<file path="src/rtl/conv_col_gen.sv">
// conv_col_gen: raster-to-column generator with two line buffers and an end-of-frame flush row
// Ports:
//   clk, arst        clock and asynchronous active-high reset
//   in_vld_i/in_rdy_o/in_dat_i/in_sof_i   raster pixel input handshake, sof resyncs to (0,0)
//   col_push_o       one column per accepted pixel or flush step, no backpressure
//   col_vld_o        per-row real-data flags, 0 marks padding rows
//   col_dat_o        column pixels, [N-1] newest row, [0] oldest row
//   col_pos_o        {flush, last_row, first_row, eol, sol}
module conv_col_gen #(
    parameter int KERNEL_DIAMETER_N = 3,
    parameter int PIXEL_W           = 8,
    parameter int IMAGE_W           = 8,
    parameter int IMAGE_H           = 4,
    parameter int KERNEL_POS_W      = 5
) (
    input  logic                                            clk,
    input  logic                                            arst,
    input  logic                                            in_vld_i,
    output logic                                            in_rdy_o,
    input  logic [PIXEL_W-1:0]                              in_dat_i,
    input  logic                                            in_sof_i,
    output logic                                            col_push_o,
    output logic [KERNEL_DIAMETER_N-1:0]                    col_vld_o,
    output logic [KERNEL_DIAMETER_N-1:0][PIXEL_W-1:0]       col_dat_o,
    output logic [KERNEL_POS_W-1:0]                         col_pos_o
);
    localparam int XW = $clog2(IMAGE_W);
    localparam int YW = $clog2(IMAGE_H);
    localparam logic [XW-1:0] X_LAST = XW'(IMAGE_W - 1);
    localparam logic [YW-1:0] Y_LAST = YW'(IMAGE_H - 1);

    typedef enum logic {STREAM, FLUSH} state_t;

    state_t             r_state;
    logic [XW-1:0]      r_x;
    logic [XW-1:0]      r_fx;
    logic [YW-1:0]      r_y;
    logic [PIXEL_W-1:0] r_lb0 [IMAGE_W];
    logic [PIXEL_W-1:0] r_lb1 [IMAGE_W];

    logic               w_acc;
    logic [XW-1:0]      w_cx;
    logic [YW-1:0]      w_cy;
    logic               w_last_x;
    logic               w_last_y;
    logic               w_v1;
    logic               w_v0;
    logic [PIXEL_W-1:0] w_rd0;
    logic [PIXEL_W-1:0] w_rd1;
    logic [PIXEL_W-1:0] w_d1;
    logic [PIXEL_W-1:0] w_d0;

    assign in_rdy_o = (r_state == STREAM);
    assign w_acc    = in_vld_i & in_rdy_o;
    // sof forces the effective position to (0,0) whatever the counters say
    assign w_cx     = in_sof_i ? '0 : r_x;
    assign w_cy     = in_sof_i ? '0 : r_y;
    assign w_last_x = (w_cx == X_LAST);
    assign w_last_y = (w_cy == Y_LAST);
    // validity comes from the row index, so stale buffer data is always masked
    assign w_v1     = (w_cy != '0);
    assign w_v0     = (w_cy > YW'(1));
    assign w_rd0    = r_lb0[w_cx];
    assign w_rd1    = r_lb1[w_cx];
    assign w_d1     = w_v1 ? w_rd1 : '0;
    assign w_d0     = w_v0 ? w_rd0 : '0;

    always_ff @(posedge clk or posedge arst) begin
        if (arst) begin
            r_state    <= STREAM;
            r_x        <= '0;
            r_y        <= '0;
            r_fx       <= '0;
            col_push_o <= 1'b0;
            col_vld_o  <= '0;
            col_dat_o  <= '0;
            col_pos_o  <= '0;
        end else begin
            col_push_o <= 1'b0;
            col_vld_o  <= '0;
            col_dat_o  <= '0;
            col_pos_o  <= '0;
            if (w_acc) begin
                col_push_o <= 1'b1;
                col_vld_o  <= {1'b1, w_v1, w_v0};
                col_dat_o  <= {in_dat_i, w_d1, w_d0};
                col_pos_o  <= {1'b0, w_last_y, w_cy == '0, w_last_x, w_cx == '0};
                r_x        <= w_last_x ? '0 : w_cx + XW'(1);
                r_y        <= w_last_x ? (w_last_y ? '0 : w_cy + YW'(1)) : w_cy;
                if (w_last_x && w_last_y) begin
                    r_state <= FLUSH;
                    r_fx    <= '0;
                end
            end else if (r_state == FLUSH) begin
                col_push_o <= 1'b1;
                col_vld_o  <= 3'b011;
                col_dat_o  <= {{PIXEL_W{1'b0}}, r_lb1[r_fx], r_lb0[r_fx]};
                col_pos_o  <= {2'b11, 1'b0, r_fx == X_LAST, r_fx == '0};
                r_fx       <= (r_fx == X_LAST) ? '0 : r_fx + XW'(1);
                if (r_fx == X_LAST) r_state <= STREAM;
            end
        end
    end

    // each accepted pixel shifts its column up one row in the buffers
    always_ff @(posedge clk) begin
        if (w_acc) begin
            r_lb0[w_cx] <= w_rd1;
            r_lb1[w_cx] <= in_dat_i;
        end
    end
endmodule

</file>
<file path="config.mk">
export PLATFORM = ihp-sg13g2
export DESIGN_NAME = conv_col_gen
export DESIGN_NICKNAME = d
export VERILOG_FILES = /design/src/rtl/conv_col_gen.sv
export SDC_FILE = /design/constraint.sdc
export NUM_CORES = 1
export LEC_CHECK = 0
export BUFFER_PORTS_ARGS = -buffer_cell sg13g2_buf_2
export CAP_MARGIN = 20
export CORE_AREA = 20 20 273 276
export CTS_CLUSTER_DIAMETER = 30
export DETAILED_ROUTE_END_ITERATION = 12
export DIE_AREA = 0 0 293 296
export SYNTH_ARGS = -nofsm -noshare
export SYNTH_HDL_FRONTEND = slang
export SYNTH_SLANG_ARGS = --single-unit
</file>
<file path="constraint.sdc">
create_clock -name clk -period 2 [get_ports clk]
set_clock_uncertainty 0.1 [all_clocks]
set_input_delay 0.2 -clock clk [delete_from_list [all_inputs] [get_ports clk]]
set_output_delay 0.2 -clock clk [all_outputs]
set_load 0.05 [all_outputs]
</file>
# After elaboration in Yosys (flattened, before gate mapping)
# Memory sizes are Yosys's and may differ from the RTL's.
# Cells that the tools add are included.
# Widths: inputs -> output; s select.
dict set report classes {
  addsub 3
  magnitude_cmp 1
  n_eq_ne 4
  mux 25
  n_bitwise 2
  reduce_logical 7
}
# operator count
set ops {}
lappend ops {{$mux 24} 1}
lappend ops {{$mux 3} 7}
lappend ops {{$mux 16} 1}
lappend ops {{$mux 8} 2}
lappend ops {{$mux 5} 2}
lappend ops {{$mux 1} 8}
lappend ops {{$mux 2} 4}
lappend ops {{$add 3x1->3 const B} 2}
lappend ops {{$eq 3x3->1 const B} 2}
lappend ops {{$logic_not 3->1} 2}
lappend ops {{$reduce_bool 2->1} 2}
lappend ops {{$add 2x1->2 const B} 1}
lappend ops {{$eq 2x2->1 const B} 1}
lappend ops {{$gt 2x1->1 const B} 1}
lappend ops {{$logic_not 2->1} 1}
lappend ops {{$ne 2x1->1 const B} 1}
lappend ops {{$reduce_and 2->1} 1}
lappend ops {{$and 1x1->1} 1}
lappend ops {{$logic_and 1x1->1} 1}
lappend ops {{$not 1->1} 1}
dict set report totals {
  ff_bits 42
  ram_bits 128
  input_bits 12
  out_inout_bits 34
  wordCells 54
  mem_count 2
}
# memory depth width rd rd_clocked_by_memory_dff write_ports line
set mem_list {}
lappend mem_list {r_lb0 8 8 2 0 1 38} ;# logic [PIXEL_W-1:0] r_lb0 [IMAGE_W];
lappend mem_list {r_lb1 8 8 2 0 1 39} ;# logic [PIXEL_W-1:0] r_lb1 [IMAGE_W];

# Logic depth before layout (Yosys ltp)
# Gate-level depths: netlist (run 1).
dict set report depth {
  depth_word 5
  depth_mapped 9
  mapped_depth_nobuf 5
}

# Worst setup path after synthesis (run 1)
# Ideal clock, no wire load.
dict set report synth_timing {
  path_kind {register to register}
  from {register r_fx[1]}
  to {register col_dat_o[15] (netlist name)}
  setup_ps 119
  arrival_ps 945
  required_time_ps 1781
  path_slack_ps 837
  path_stages_with_launch 6
  period_less_slack_ps 1163
  cell_sequence {dfrbpq_1 -> buf_4 -> buf_4 -> mux4_1 -> mux2_1 -> a21o_1}
}
dict set report synth_between {
  elab_chain_len 3
}
# item line
set synth_rtl {}
lappend synth_rtl {{from (decl)} 36} ;# logic [XW-1:0] r_fx;
lappend synth_rtl {{from (signal assigned)} 99} ;# r_fx <= (r_fx == X_LAST) ? '0 : r_fx + XW'(1);
lappend synth_rtl {{$mem_v2 8x8} --}
lappend synth_rtl {{$mux 16} 94} ;# end else if (r_state == FLUSH) begin
lappend synth_rtl {{$mux 24} 83} ;# if (w_acc) begin
lappend synth_rtl {{to (signal assigned)} 86} ;# col_dat_o <= {in_dat_i, w_d1, w_d0};
lappend synth_rtl {{to (signal assigned)} 97} ;# col_dat_o <= {{PIXEL_W{1'b0}}, r_lb1[r_fx], r_lb0[r_fx]};
lappend synth_rtl {{to (decl)} 24} ;# output logic [KERNEL_DIAMETER_N-1:0][PIXEL_W-1:0] col_dat_o,
# Every way passes these cells.
# A chain may end at the register's enable or synchronous reset.

# Worst setup path after layout (run 1)
dict set report layout_timing {
  from {register r_x[1]}
  to {memory r_lb0[0][7]}
}
dict set report layout_between {
  elab_chain_len 2
}
# item line
set layout_rtl {}
lappend layout_rtl {{from (decl)} 35} ;# logic [XW-1:0] r_x;
lappend layout_rtl {{from (signal assigned)} 88} ;# r_x <= w_last_x ? '0 : w_cx + XW'(1);
lappend layout_rtl {{$mux 3 (*)} 56} ;# assign w_cx = in_sof_i ? '0 : r_x;
lappend layout_rtl {{$mem_v2 8x8} --}
lappend layout_rtl {{to (decl)} 38}
# Mark *: on every way between the ends. The rest lies on a longest branch, timed or not.

==> summary.txt, run 1 <==
Run status
  – Outcome: finished with violations
  – Failing checks: fanout limit

Final layout
  – Fin cells: 990
  – Nets: 994
  – Syn-to-layout area delta: 17.8%
  – Share of cells above drive strength 1: 12.5%
  – Commonest non-fill, non-tap cell in the layout: dfrbpq_1
  – Fin util: 29.1%
  – Filler cells: 4208
  – Diode count: 0
  – Commonest cells after routing, fill and taps aside: dfrbpq_1 (170), tiehi (128), mux2_1 (102)

Timing
  – Tcrit/Tclk final: 85.2%
  – Final setup TNS: 0 ps
  – Slew headroom: 82.7%
  – Max-fanout violation count: 1
  – Final hold vios: 0
  – Max Fclk: 587 MHz
  – Clock period minus worst slack: 1700 ps
  – Fin. max-slew vios: 0
  – Final Setup Violations: 0
  – Min Hold Slack: 107 ps
  – Worst-margin pin slew: 435 ps
  – RSZ-0062 raised after global routing: false

GRT
  – Global-route wire length before repair: 50200 um
  – Initial antenna violation count: 0
  – Largest net degree at the start of global routing: 17
  – GRT overflow: 0
  – Vias in the first global route: 6549
  – All-Layer GR Usage: 5.15%

Worst setup path
  – Critical path data arrival time: 1830 ps
  – Endpoint type of the worst setup path: register
  – Worst path max stage delay: 360 ps
  – Startpoint Class: register
  – Worst path cell trace: buf_1, buf_1, mux4_1, a22oi_1, a22oi_1
  – WP data required: 2130 ps
  – Worst Path Max Fanout: 8
  – CP max stage cell: a22oi_1
  – Critical path class: reg2reg

Synth
  – Post-synth cell types: 33
  – Register area share after synthesis: 52.6%
  – #FFs+latches synth: 170
  – Synthesized area per cell: 21.7 um2
  – Area fraction in compound gates after synthesis: 9.98%
  – Largest family of logic cells by synthesized area: multiplexers
  – XOR/XNOR Fraction of Synth Area: 0.0917%
  – Synth warn: 1
  – Multiplexer share of the synthesized area: 21.8%
  – Synth Flop Type: dfrbpq_1
  – Syn Std Cell Area: 15800 um2
  – Simple-gate share of the synthesized area: 8.90%
  – Synth Instances: 731

Power and ir drop
  – Pwr/cell area: 619 nW/um2
  – Power consumption: 11.5 mW
  – Leakage power: 2940 nW
  – VDD IR max: 6760 uV

Detailed routing
  – DR pass1 iterations: 5
  – Avg Vias per Cell: 6.39
  – WL Metal3: 14400 um
  – Metal4 routed WL: 1360 um
  – DR iter-0 viols: 431
  – DRC: 0
  – DR WL/cell: 33.8 um
  – Highest routed metal layer: Metal5
  – Vias: 6322
  – ANT nets after route: 0
  – DRT Wirelength: 33500 um
  – Metal2 WL: 17700 um

Die
  – Core area: 63900 um2
  – Chip width: 293 um
  – Site Rows: 67
  – Initial core utilization: 24.8%
  – Die height: 296 um
  – Full die area: 86700 um2
  – # Taps: 0
  – I/O pin total: 46

Placed design
  – Dpl hpwl: 25300 um
  – Gpl congestion: 0.462
  – Placed cell count: 922
  – Port bufs: 45

Run
  – Maxcap violations: 0

Clock tree
  – Clk Latency, worst-skew pair: 380 ps
  – Max clock buf depth: 3
  – Clock sinks: 170
  – Root Buffer: buf_8
  – H-tree depth: 5
  – CTS resizes: 0
  – Post-CTS Setup Bufs: 0
  – Clock-pin slew on the worst setup and hold paths: 30 ps
  – CTS buffer count: 49
  – CTS tree: done

Hold path
  – HP Class: in2async
-- layer usage --
| metal | track usage, % | vias up |
|---|---|---|
| Metal3 | 8.11 | 183 |
| Metal2 | 12.8 | 2950 |
| Metal1 | - | 3187 |
| Metal5 | 0 | - |
| Metal4 | 0.166 | 2 |
-- power by group --
group / internal (mW) / switching [mW]
Clock: 2.39 / 1.14
Combinational: 0.921 / 0.750
Sequential: 5.83 / 0.504
-- cells by family (layout without fill, tap and decap cells) --
logic type | after synthesis | in the layout
xor gates and xnor gates | 1 | 1
AOI/OAI and AO/OA | 157 | 157
other | 1 | 128
DFF | 170 | 170
and+or+nand+nor | 167 | 167
buffers and inverters | 91 | 223
muxes | 144 | 144
-- sequential cells by signal (all words and copies together) (netlist names), 2 cells and up --
register	cells
r_lb0	64
col_vld_o	3
r_lb1	64
r_y	2
r_fx	3
col_pos_o	5
col_dat_o	24
r_x	3
-- cells in the mapped netlist (4+ instances only) --
cell type  instances  area [um2]
a21o_1             9         114
nand3_1            7        63.5
a21oi_1           16         145
buf_1             13        94.3
nand2_1           87         631
or2_1              4        36.3
dfrbpq_1         170        8330
nor2_1            12        87.1
a22oi_1           26         282
buf_8              9         212
nor2b_2            4        50.8
a221oi_1          14         203
mux2_1           102        1850
and2_1            20         181
buf_4             29         421
inv_1             14        76.2
buf_2             25         227
mux4_1            42        1600
nand2b_1          14         127
o21ai_1           92         835
-- worst paths after layout --
kind                        startpoint            to  slack, ps  cells past startpoint
hold / removal                    arst        r_x[1]        110                      2
max in group asynchronous         arst  col_pos_o[0]       1190                      4
setup / recovery                r_x[1]   r_lb0[0][7]        300                      5
setup reg to reg                r_x[1]   r_lb0[0][7]        300                      5
min in group clk              in_sof_i  col_pos_o[2]        120                      4
hold reg to reg            r_lb0[6][0]   r_lb0[6][0]        200                      2
-- per-stage QoR --
step / setup WS [ps] / area [um2]
global placement: 308 / 16900
global route: 183 / 18600
floorplan: 760 / 16700
CTS: 321 / 18600
detailed placement: 339 / 16900
finish: 296 / 18600
-- repair_timing --
action	CTS	global route
setup endpoints to repair	0	0
hold buffers	9	0
hold endpoints to repair	12	0
-- worst max-delay path: cells and delay by family (launching register included) --
kind / cells / cell delay [ps]
multiplexers: 1 / 310
AO/OA/AOI/OAI: 2 / 480
flip-flops: 1 / 260
buffers and inverters: 2 / 400
-- final cells by class --
| type | count | area (um2) | share of cell area (%) |
|---|---|---|---|
| Multi-Input combinational cell | 469 | 6450 | 34.6 |
| Inverter | 15 | 83.5 | 0.448 |
| Timing Repair Buffer | 149 | 1290 | 6.90 |
| Clock inverter | 10 | 54.4 | 0.292 |
| Tie cell | 128 | 929 | 4.98 |
| Sequential cell | 170 | 8330 | 44.7 |
| Clock buffer | 49 | 1500 | 8.07 |
(Power assumes the default switching activity.)
==> run 2, diff against run 1 <==
--- a/config.mk
+++ b/config.mk
@@ -11,6 +11,7 @@
 export CTS_CLUSTER_DIAMETER = 30
 export DETAILED_ROUTE_END_ITERATION = 12
 export DIE_AREA = 0 0 293 296
+export PLACE_DENSITY_LB_ADDON = 0.3
 export SYNTH_ARGS = -nofsm -noshare
 export SYNTH_HDL_FRONTEND = slang
 export SYNTH_SLANG_ARGS = --single-unit
==> summary.txt, run 2 (same netlist as run 1, synthesis figures left out) <==
Hold path
  – Hold_sp: in_sof_i
  – HP Class: in2reg
  – Hold path depth: 4
  – Worst Hold End: r_lb0[0][6]

Worst setup path
  – Reg-to-Reg End: r_lb1[5][2]
  – Buf/Inv on CP: 2 (unchanged)
  – Top delay family on crit path: simple AND/OR/NAND/NOR gates
  – CP dominant cell by count: buf_1
  – Worst path cell trace: buf_1, nand2b_2, nor2_2, nand2_1, buf_1, mux2_1
  – Endpoint type of the worst setup path: register
  – Worst Path Max Fanout: 8 (unchanged)
  – Worst R2R Setup Slack: 250 ps (-50 ps)
  – Startpoint Class: register
  – Worst R2R Path Depth: 6 (+1)
  – WP data required: 2160 ps (+30 ps)
  – Worst path max stage delay: 280 ps (-80 ps)
  – Critical path data arrival time: 1910 ps (+80 ps)
  – Critical path class: reg2reg
  – RR Startpoint: r_x[2]
  – CP max stage cell: dfrbpq_1

Clock tree
  – Clock sinks: 170 (unchanged)
  – Clk Latency, worst-skew pair: 380 ps (about the same)
  – Max clock buf depth: 3 (unchanged)
  – CTS buffer count: 49 (unchanged)
  – CTS resizes: 0 (unchanged)
  – Root Buffer: buf_8
  – CTS tree: done
  – H-tree depth: 5 (unchanged)
  – Clock-pin slew on the worst setup and hold paths: 30 ps (about the same)

Power and ir drop
  – Leakage power: 2930 nW (-0.36%)
  – Pwr/cell area: 618 nW/um2 (-0.12%)
  – VDD IR max: 9900 uV (+46%)

Run
  – Maxcap violations: 0 (unchanged)

Placed design
  – Placement Setup Slack: 258 ps (-80.7 ps)
  – Dpl hpwl: 26400 um (+4.4%)
  – Placed cell count: 927 (+0.54%)
  – Post-DP Area: 17000 um2 (+0.30%)
  – Port bufs: 45 (unchanged)
  – Gpl congestion: 0.460 (-0.50%)

Timing
  – Fin. max-slew vios: 0 (unchanged)
  – RSZ-0062 raised after global routing: false
  – Min Hold Slack: 157 ps (+50.0 ps)
  – Final Setup Violations: 0 (unchanged)
  – Max Fclk: 571 MHz (-2.7%)
  – Worst-margin pin slew: 375 ps (-60.0 ps)
  – Max-fanout violation count: 1 (unchanged)
  – Setup ws final: 248 ps (-47.9 ps)
  – Slew headroom: 85.1% (+2.4 points)
  – Final setup TNS: 0 ps (unchanged)
  – Tcrit/Tclk final: 87.6% (+2.4 points)
  – Clock period minus worst slack: 1750 ps (+47.9 ps)
  – Final hold vios: 0 (unchanged)

Final layout
  – Fin cells: 995 (+0.51%)
  – Share of cells above drive strength 1: 12.8% (+0.24 points)
  – Syn-to-layout area delta: 18.1%
  – Diode count: 0 (unchanged)
  – Filler cells: 4248 (+0.95%)
  – Biggest regs: r_lb0 (64), r_lb1 (64), col_dat_o (24)
  – Commonest non-fill, non-tap cell in the layout: dfrbpq_1
  – Final instance area: 18700 um2 (+0.27%)
  – Nets: 999 (+0.50%)
  – Commonest cells after routing, fill and taps aside: dfrbpq_1 (170), tiehi (128), mux2_1 (102)

Detailed routing
  – DRT Wirelength: 35100 um (+4.8%)
  – Vias: 6244 (-1.2%)
  – Avg Vias per Cell: 6.28 (-1.7%)
  – DR pass1 iterations: 4 (-1)
  – DRC: 0 (unchanged)
  – DR iter-0 viols: 326 (-24%)
  – Highest routed metal layer: Metal4
  – Metal2 WL: 19000 um (+7.4%)
  – Metal4 routed WL: 843 um (-38%)
  – WL Metal3: 15200 um (+5.6%)
  – DR WL/cell: 35.3 um (+4.2%)
  – ANT nets after route: 0 (unchanged)

Die
  – # Taps: 0 (unchanged)
  – Core area: 63900 um2 (unchanged)
  – Chip width: 293 um (unchanged)
  – Site Rows: 67 (unchanged)
  – Initial core utilization: 24.8% (unchanged)
  – I/O pin total: 46 (unchanged)
  – Die height: 296 um (unchanged)
  – Full die area: 86700 um2 (unchanged)

GRT
  – All-Layer GR Usage: 5.42% (+0.27 points)
  – Global-route wire length before repair: 52400 um (+4.4%)
  – Largest net degree at the start of global routing: 17 (unchanged)
  – Vias in the first global route: 6684 (+2.1%)
  – GRT overflow: 0 (unchanged)
  – Initial antenna violation count: 1 (+1)

Run status
  – Outcome: finished with violations
  – Failing checks: fanout limit
## run 2: cell types whose count changed in the layout (fill, tap and decap cells not counted)
cell,previous run,this run
buf_2,60,63
buf_1,78,80
buf_4,2,1
buf_8,33,34
## run 2: worst reg2reg max path: cells and delay by family, from the launching register on
family / cells / stage delay (ps)
AND/OR/NAND/NOR: 3 / 590
flip-flops: 1 / 280
multiplexers: 1 / 190
buffers and inverters: 2 / 460
## run 2: layout make-up
cell class | instances | area (um2) | area share (%)
inverters | 15 | 83.5 | 0.447
flip-flops and latches | 170 | 8330 | 44.6
multi-input cells | 469 | 6450 | 34.5
repair buffers | 154 | 1340 | 7.15
clock inverters | 10 | 54.4 | 0.291
clock buffers | 49 | 1500 | 8.05
tie cells | 128 | 929 | 4.97
## run 2: layer usage
metal   vias to the layer above  GRT usage [%]
Metal5                        -              0
Metal3                      112           8.44
Metal2                     2934           13.6
Metal4                        0          0.127
Metal1                     3198              -
## run 2: repair_timing
item,4_1_cts,5_1_grt
setup buffers,0,0
hold endpoints to repair,10,0
hold buffers,9,0
## run 2: how the worst max path moves through the flow
| stage | start | endpoint | slack, ps | cells past startpoint |
|---|---|---|---|---|
| 3_3_place_gp | in_sof_i | r_lb1[3][5] | 250 | 6 |
| 4_1_cts | r_x[2] | r_lb1[5][4] | 220 | 6 |
| 6_report | r_x[2] | r_lb1[5][2] | 250 | 6 |
| 2_1_floorplan | arst | col_dat_o[0] | 760 | 1 |
| 5_1_grt | r_x[2] | r_lb1[5][4] | 100 | 6 |
| 3_5_place_dp | in_sof_i | r_lb1[5][2] | 260 | 7 |
## run 2: report_power, final
| group | total (mW) | switching, mW | internal [mW] |
|---|---|---|---|
| Clock | 3.55 | 1.16 | 2.39 |
| Sequential | 6.36 | 0.529 | 5.83 |
| Combinational | 1.65 | 0.726 | 0.925 |
| Total | 11.6 | 2.41 | 9.14 |
## run 2: stage by stage
step	util [%]	total power, mW
after global placement	26.6	8.02
after global routing	29.2	12.0
final	29.2	11.6
after CTS	29.2	11.6
after floorplan	-	7.55
after detailed placement	26.6	8.04
==> run 3, diff against run 2 <==
==> constraint.sdc (replaced) <==
create_clock -name clk -period 1.54 [get_ports clk]
set_clock_uncertainty 0.1 [all_clocks]
set_input_delay 0.154 -clock clk [delete_from_list [all_inputs] [get_ports clk]]
set_output_delay 0.154 -clock clk [all_outputs]
set_load 0.05 [all_outputs]
==> summary.txt, run 3 (same netlist as run 1, synthesis figures left out) <==
Final layout
  – Syn-to-layout area delta: 21.3%
  – Diode count: 0 (unchanged)
  – Commonest cells after routing, fill and taps aside: dfrbpq_1 (170), tiehi (128), mux2_1 (102)
  – Nets: 1035 (+3.6%)
  – Multi-input gate area: 6460 um2 (about the same)
  – Biggest regs: r_lb0 (64), r_lb1 (64), col_dat_o (24)
  – Commonest non-fill, non-tap cell in the layout: dfrbpq_1
  – Share of cells above drive strength 1: 15.3% (+2.6 points)
  – Reg area: 8330 um2 (unchanged)
  – Final instance area: 19200 um2 (+2.7%)
  – Filler cells: 4211 (-0.87%)

Clock tree
  – Max clock buf depth: 3 (unchanged)
  – CTS buffer count: 49 (unchanged)
  – Clock-pin slew on the worst setup and hold paths: 30 ps (about the same)
  – Root Buffer: buf_8
  – H-tree depth: 5 (unchanged)
  – Clock sinks: 170 (unchanged)
  – CTS tree: done
  – Clk Latency, worst-skew pair: 380 ps (about the same)

Placed design
  – Port bufs: 45 (unchanged)
  – Post-DP Area: 17400 um2 (+2.5%)
  – Dpl hpwl: 26800 um (+1.2%)
  – Gpl congestion: 0.455 (-1.1%)
  – Placement Setup Slack: 43.0 ps (-215 ps)

Detailed routing
  – ANT nets after route: 0 (unchanged)
  – Vias: 6361 (+1.9%)
  – DR WL/cell: 34.3 um (-2.6%)
  – Avg Vias per Cell: 6.17 (-1.7%)
  – DR pass1 iterations: 4 (unchanged)
  – DRT Wirelength: 35400 um (+0.87%)
  – DRC: 0 (unchanged)
  – DR iter-0 viols: 281 (-14%)

Power and ir drop
  – Pwr/cell area: 784 nW/um2 (+27%)
  – Psw: 3.10 mW (+29%)
  – Switching share of power: 20.6% (-0.26 points)
  – Combinational share of power: 14.8% (+0.5 points)
  – Clock power frac: 30.6% (about the same)
  – Leakage power: 2910 nW (-0.69%)
  – Sequential share of power: 54.6% (-0.4 points)
  – Internal power: 11.9 mW (+31%)
  – Power consumption: 15.0 mW (+30%)
  – VDD IR max: 11900 uV (+21%)

Die
  – Full die area: 86700 um2 (unchanged)
  – Core area: 63900 um2 (unchanged)
  – Initial core utilization: 24.8% (unchanged)
  – Site Rows: 67 (unchanged)
  – Die height: 296 um (unchanged)
  – # Taps: 0 (unchanged)
  – I/O pin total: 46 (unchanged)
  – Chip width: 293 um (unchanged)

GRT
  – All-Layer GR Usage: 5.44% (+0.028 points)
  – Initial antenna violation count: 0 (-1)
  – Largest net degree at the start of global routing: 17 (unchanged)
  – Global-route wire length before repair: 52900 um (+0.84%)
  – Vias in the first global route: 6688 (+0.060%)
  – GRT overflow: 0 (unchanged)

Worst setup path
  – Reg-to-Reg End: r_lb0[3][6]
  – Crit path to: r_lb0[3][6]
  – Worst path cell trace: buf_1, mux4_1, nor2_1, a21o_1, buf_1, o21ai_1
  – WP data required: 1700 ps (-460 ps)
  – Critical path class: reg2reg
  – Critical path data arrival time: 1600 ps (-310 ps)
  – CP max stage cell: mux4_1
  – Startpoint Class: register
  – CP dominant cell by count: buf_1
  – Endpoint type of the worst setup path: register
  – RR Startpoint: r_x[0]
  – Worst Path Max Fanout: 8 (unchanged)
  – Worst R2R Path Depth: 6 (unchanged)
  – Worst path max stage delay: 290 ps (about the same)
  – CP startpoint: r_x[0]
  – Worst R2R Setup Slack: 100 ps (-140 ps)

Timing
  – Tcrit/Tclk final: 93.2% (+5.7 points)
  – Min Hold Slack: 126 ps (-30.9 ps)
  – Worst-margin pin slew: 360 ps (-14.9 ps)
  – Clock period minus worst slack: 1440 ps (-316 ps)
  – Final Setup Violations: 0 (unchanged)
  – RSZ-0062 raised after global routing: false
  – Final hold vios: 0 (unchanged)
  – Max Fclk: 696 MHz (+22%)
  – Setup ws final: 104 ps (-144 ps)
  – Slew headroom: 85.7% (+0.59 points)
  – Final setup TNS: 0 ps (unchanged)
  – Max-fanout violation count: 1 (unchanged)
  – Fin. max-slew vios: 0 (unchanged)

Hold path
  – Hold path depth: 5 (+1)
  – HP Class: in2reg

Run
  – Maxcap violations: 0 (unchanged)

Run status
  – Outcome: finished with violations
  – Failing checks: fanout limit
==> run 3: cell types whose count changed in the layout (fill, tap and decap cells not counted), sizes merged <==
cell	change
buf	+35
dlygate4sd3	+1
==> run 3: metrics by stage <==
stage	util, %	instances
after floorplan	-	858
after global placement	27.2	956
after detailed placement	27.2	956
after CTS	29.9	1025
after global routing	30.0	1031
final	30.0	1031
==> run 3: layer usage <==
layer / wire (um) / part of all wire [%] / global-route usage [%] / up-vias
Metal2: 19500 / 55 / 13.7 / 2997
Metal1: - / - / - / 3267
Metal4: 577 / 1.6 / 0 / 0
Metal3: 15300 / 43 / 8.52 / 97
Metal5: 0 / 0 / 0 / -
==> run 3: area by class of cell <==
cell class | instances | area share (%)
Multi-Input combinational cell | 469 | 33.6
Clock buffer | 49 | 7.84
Tie cell | 128 | 4.84
Inverter | 15 | 0.435
Timing Repair Buffer | 190 | 9.59
Clock inverter | 10 | 0.284
Sequential cell | 170 | 43.4
==> run 3: worst max-delay path, delay by kind of cell, from the launching register on <==
kind                   cells  cell delay [ps]
buffers and inverters      2              350
multiplexers               1              290
flip-flops                 1              270
AO/OA/AOI/OAI              2              230
AND/OR/NAND/NOR            1               80
==> run 3: worst min-delay path by stage <==
stage                        end        start
floorplan           col_pos_o[4]      r_state
global placement     r_lb0[6][4]  r_lb0[6][4]
detailed placement   r_lb0[6][2]  r_lb0[6][2]
CTS                       r_x[2]     in_sof_i
global route              r_x[2]     in_sof_i
finish                    r_x[2]     in_sof_i
==> run 3: power groups by stage <==
stage	sequential [mW]	combinational (mW)	clock, mW
5_1_grt	8.34	2.44	4.86
4_1_cts	8.23	2.21	4.66
6_report	8.22	2.23	4.60
3_3_place_gp	8.27	2.15	0
3_5_place_dp	8.27	2.18	0
2_1_floorplan	8.02	1.79	0
==> run 3: repair_timing <==
action                                  in CTS  in global routing
setup buffers                                0                  7
hold buffers                                10                  0
endpoints found under the setup margin       0                 48
resized for setup                            0                  5
hold endpoints to repair                    17                  0
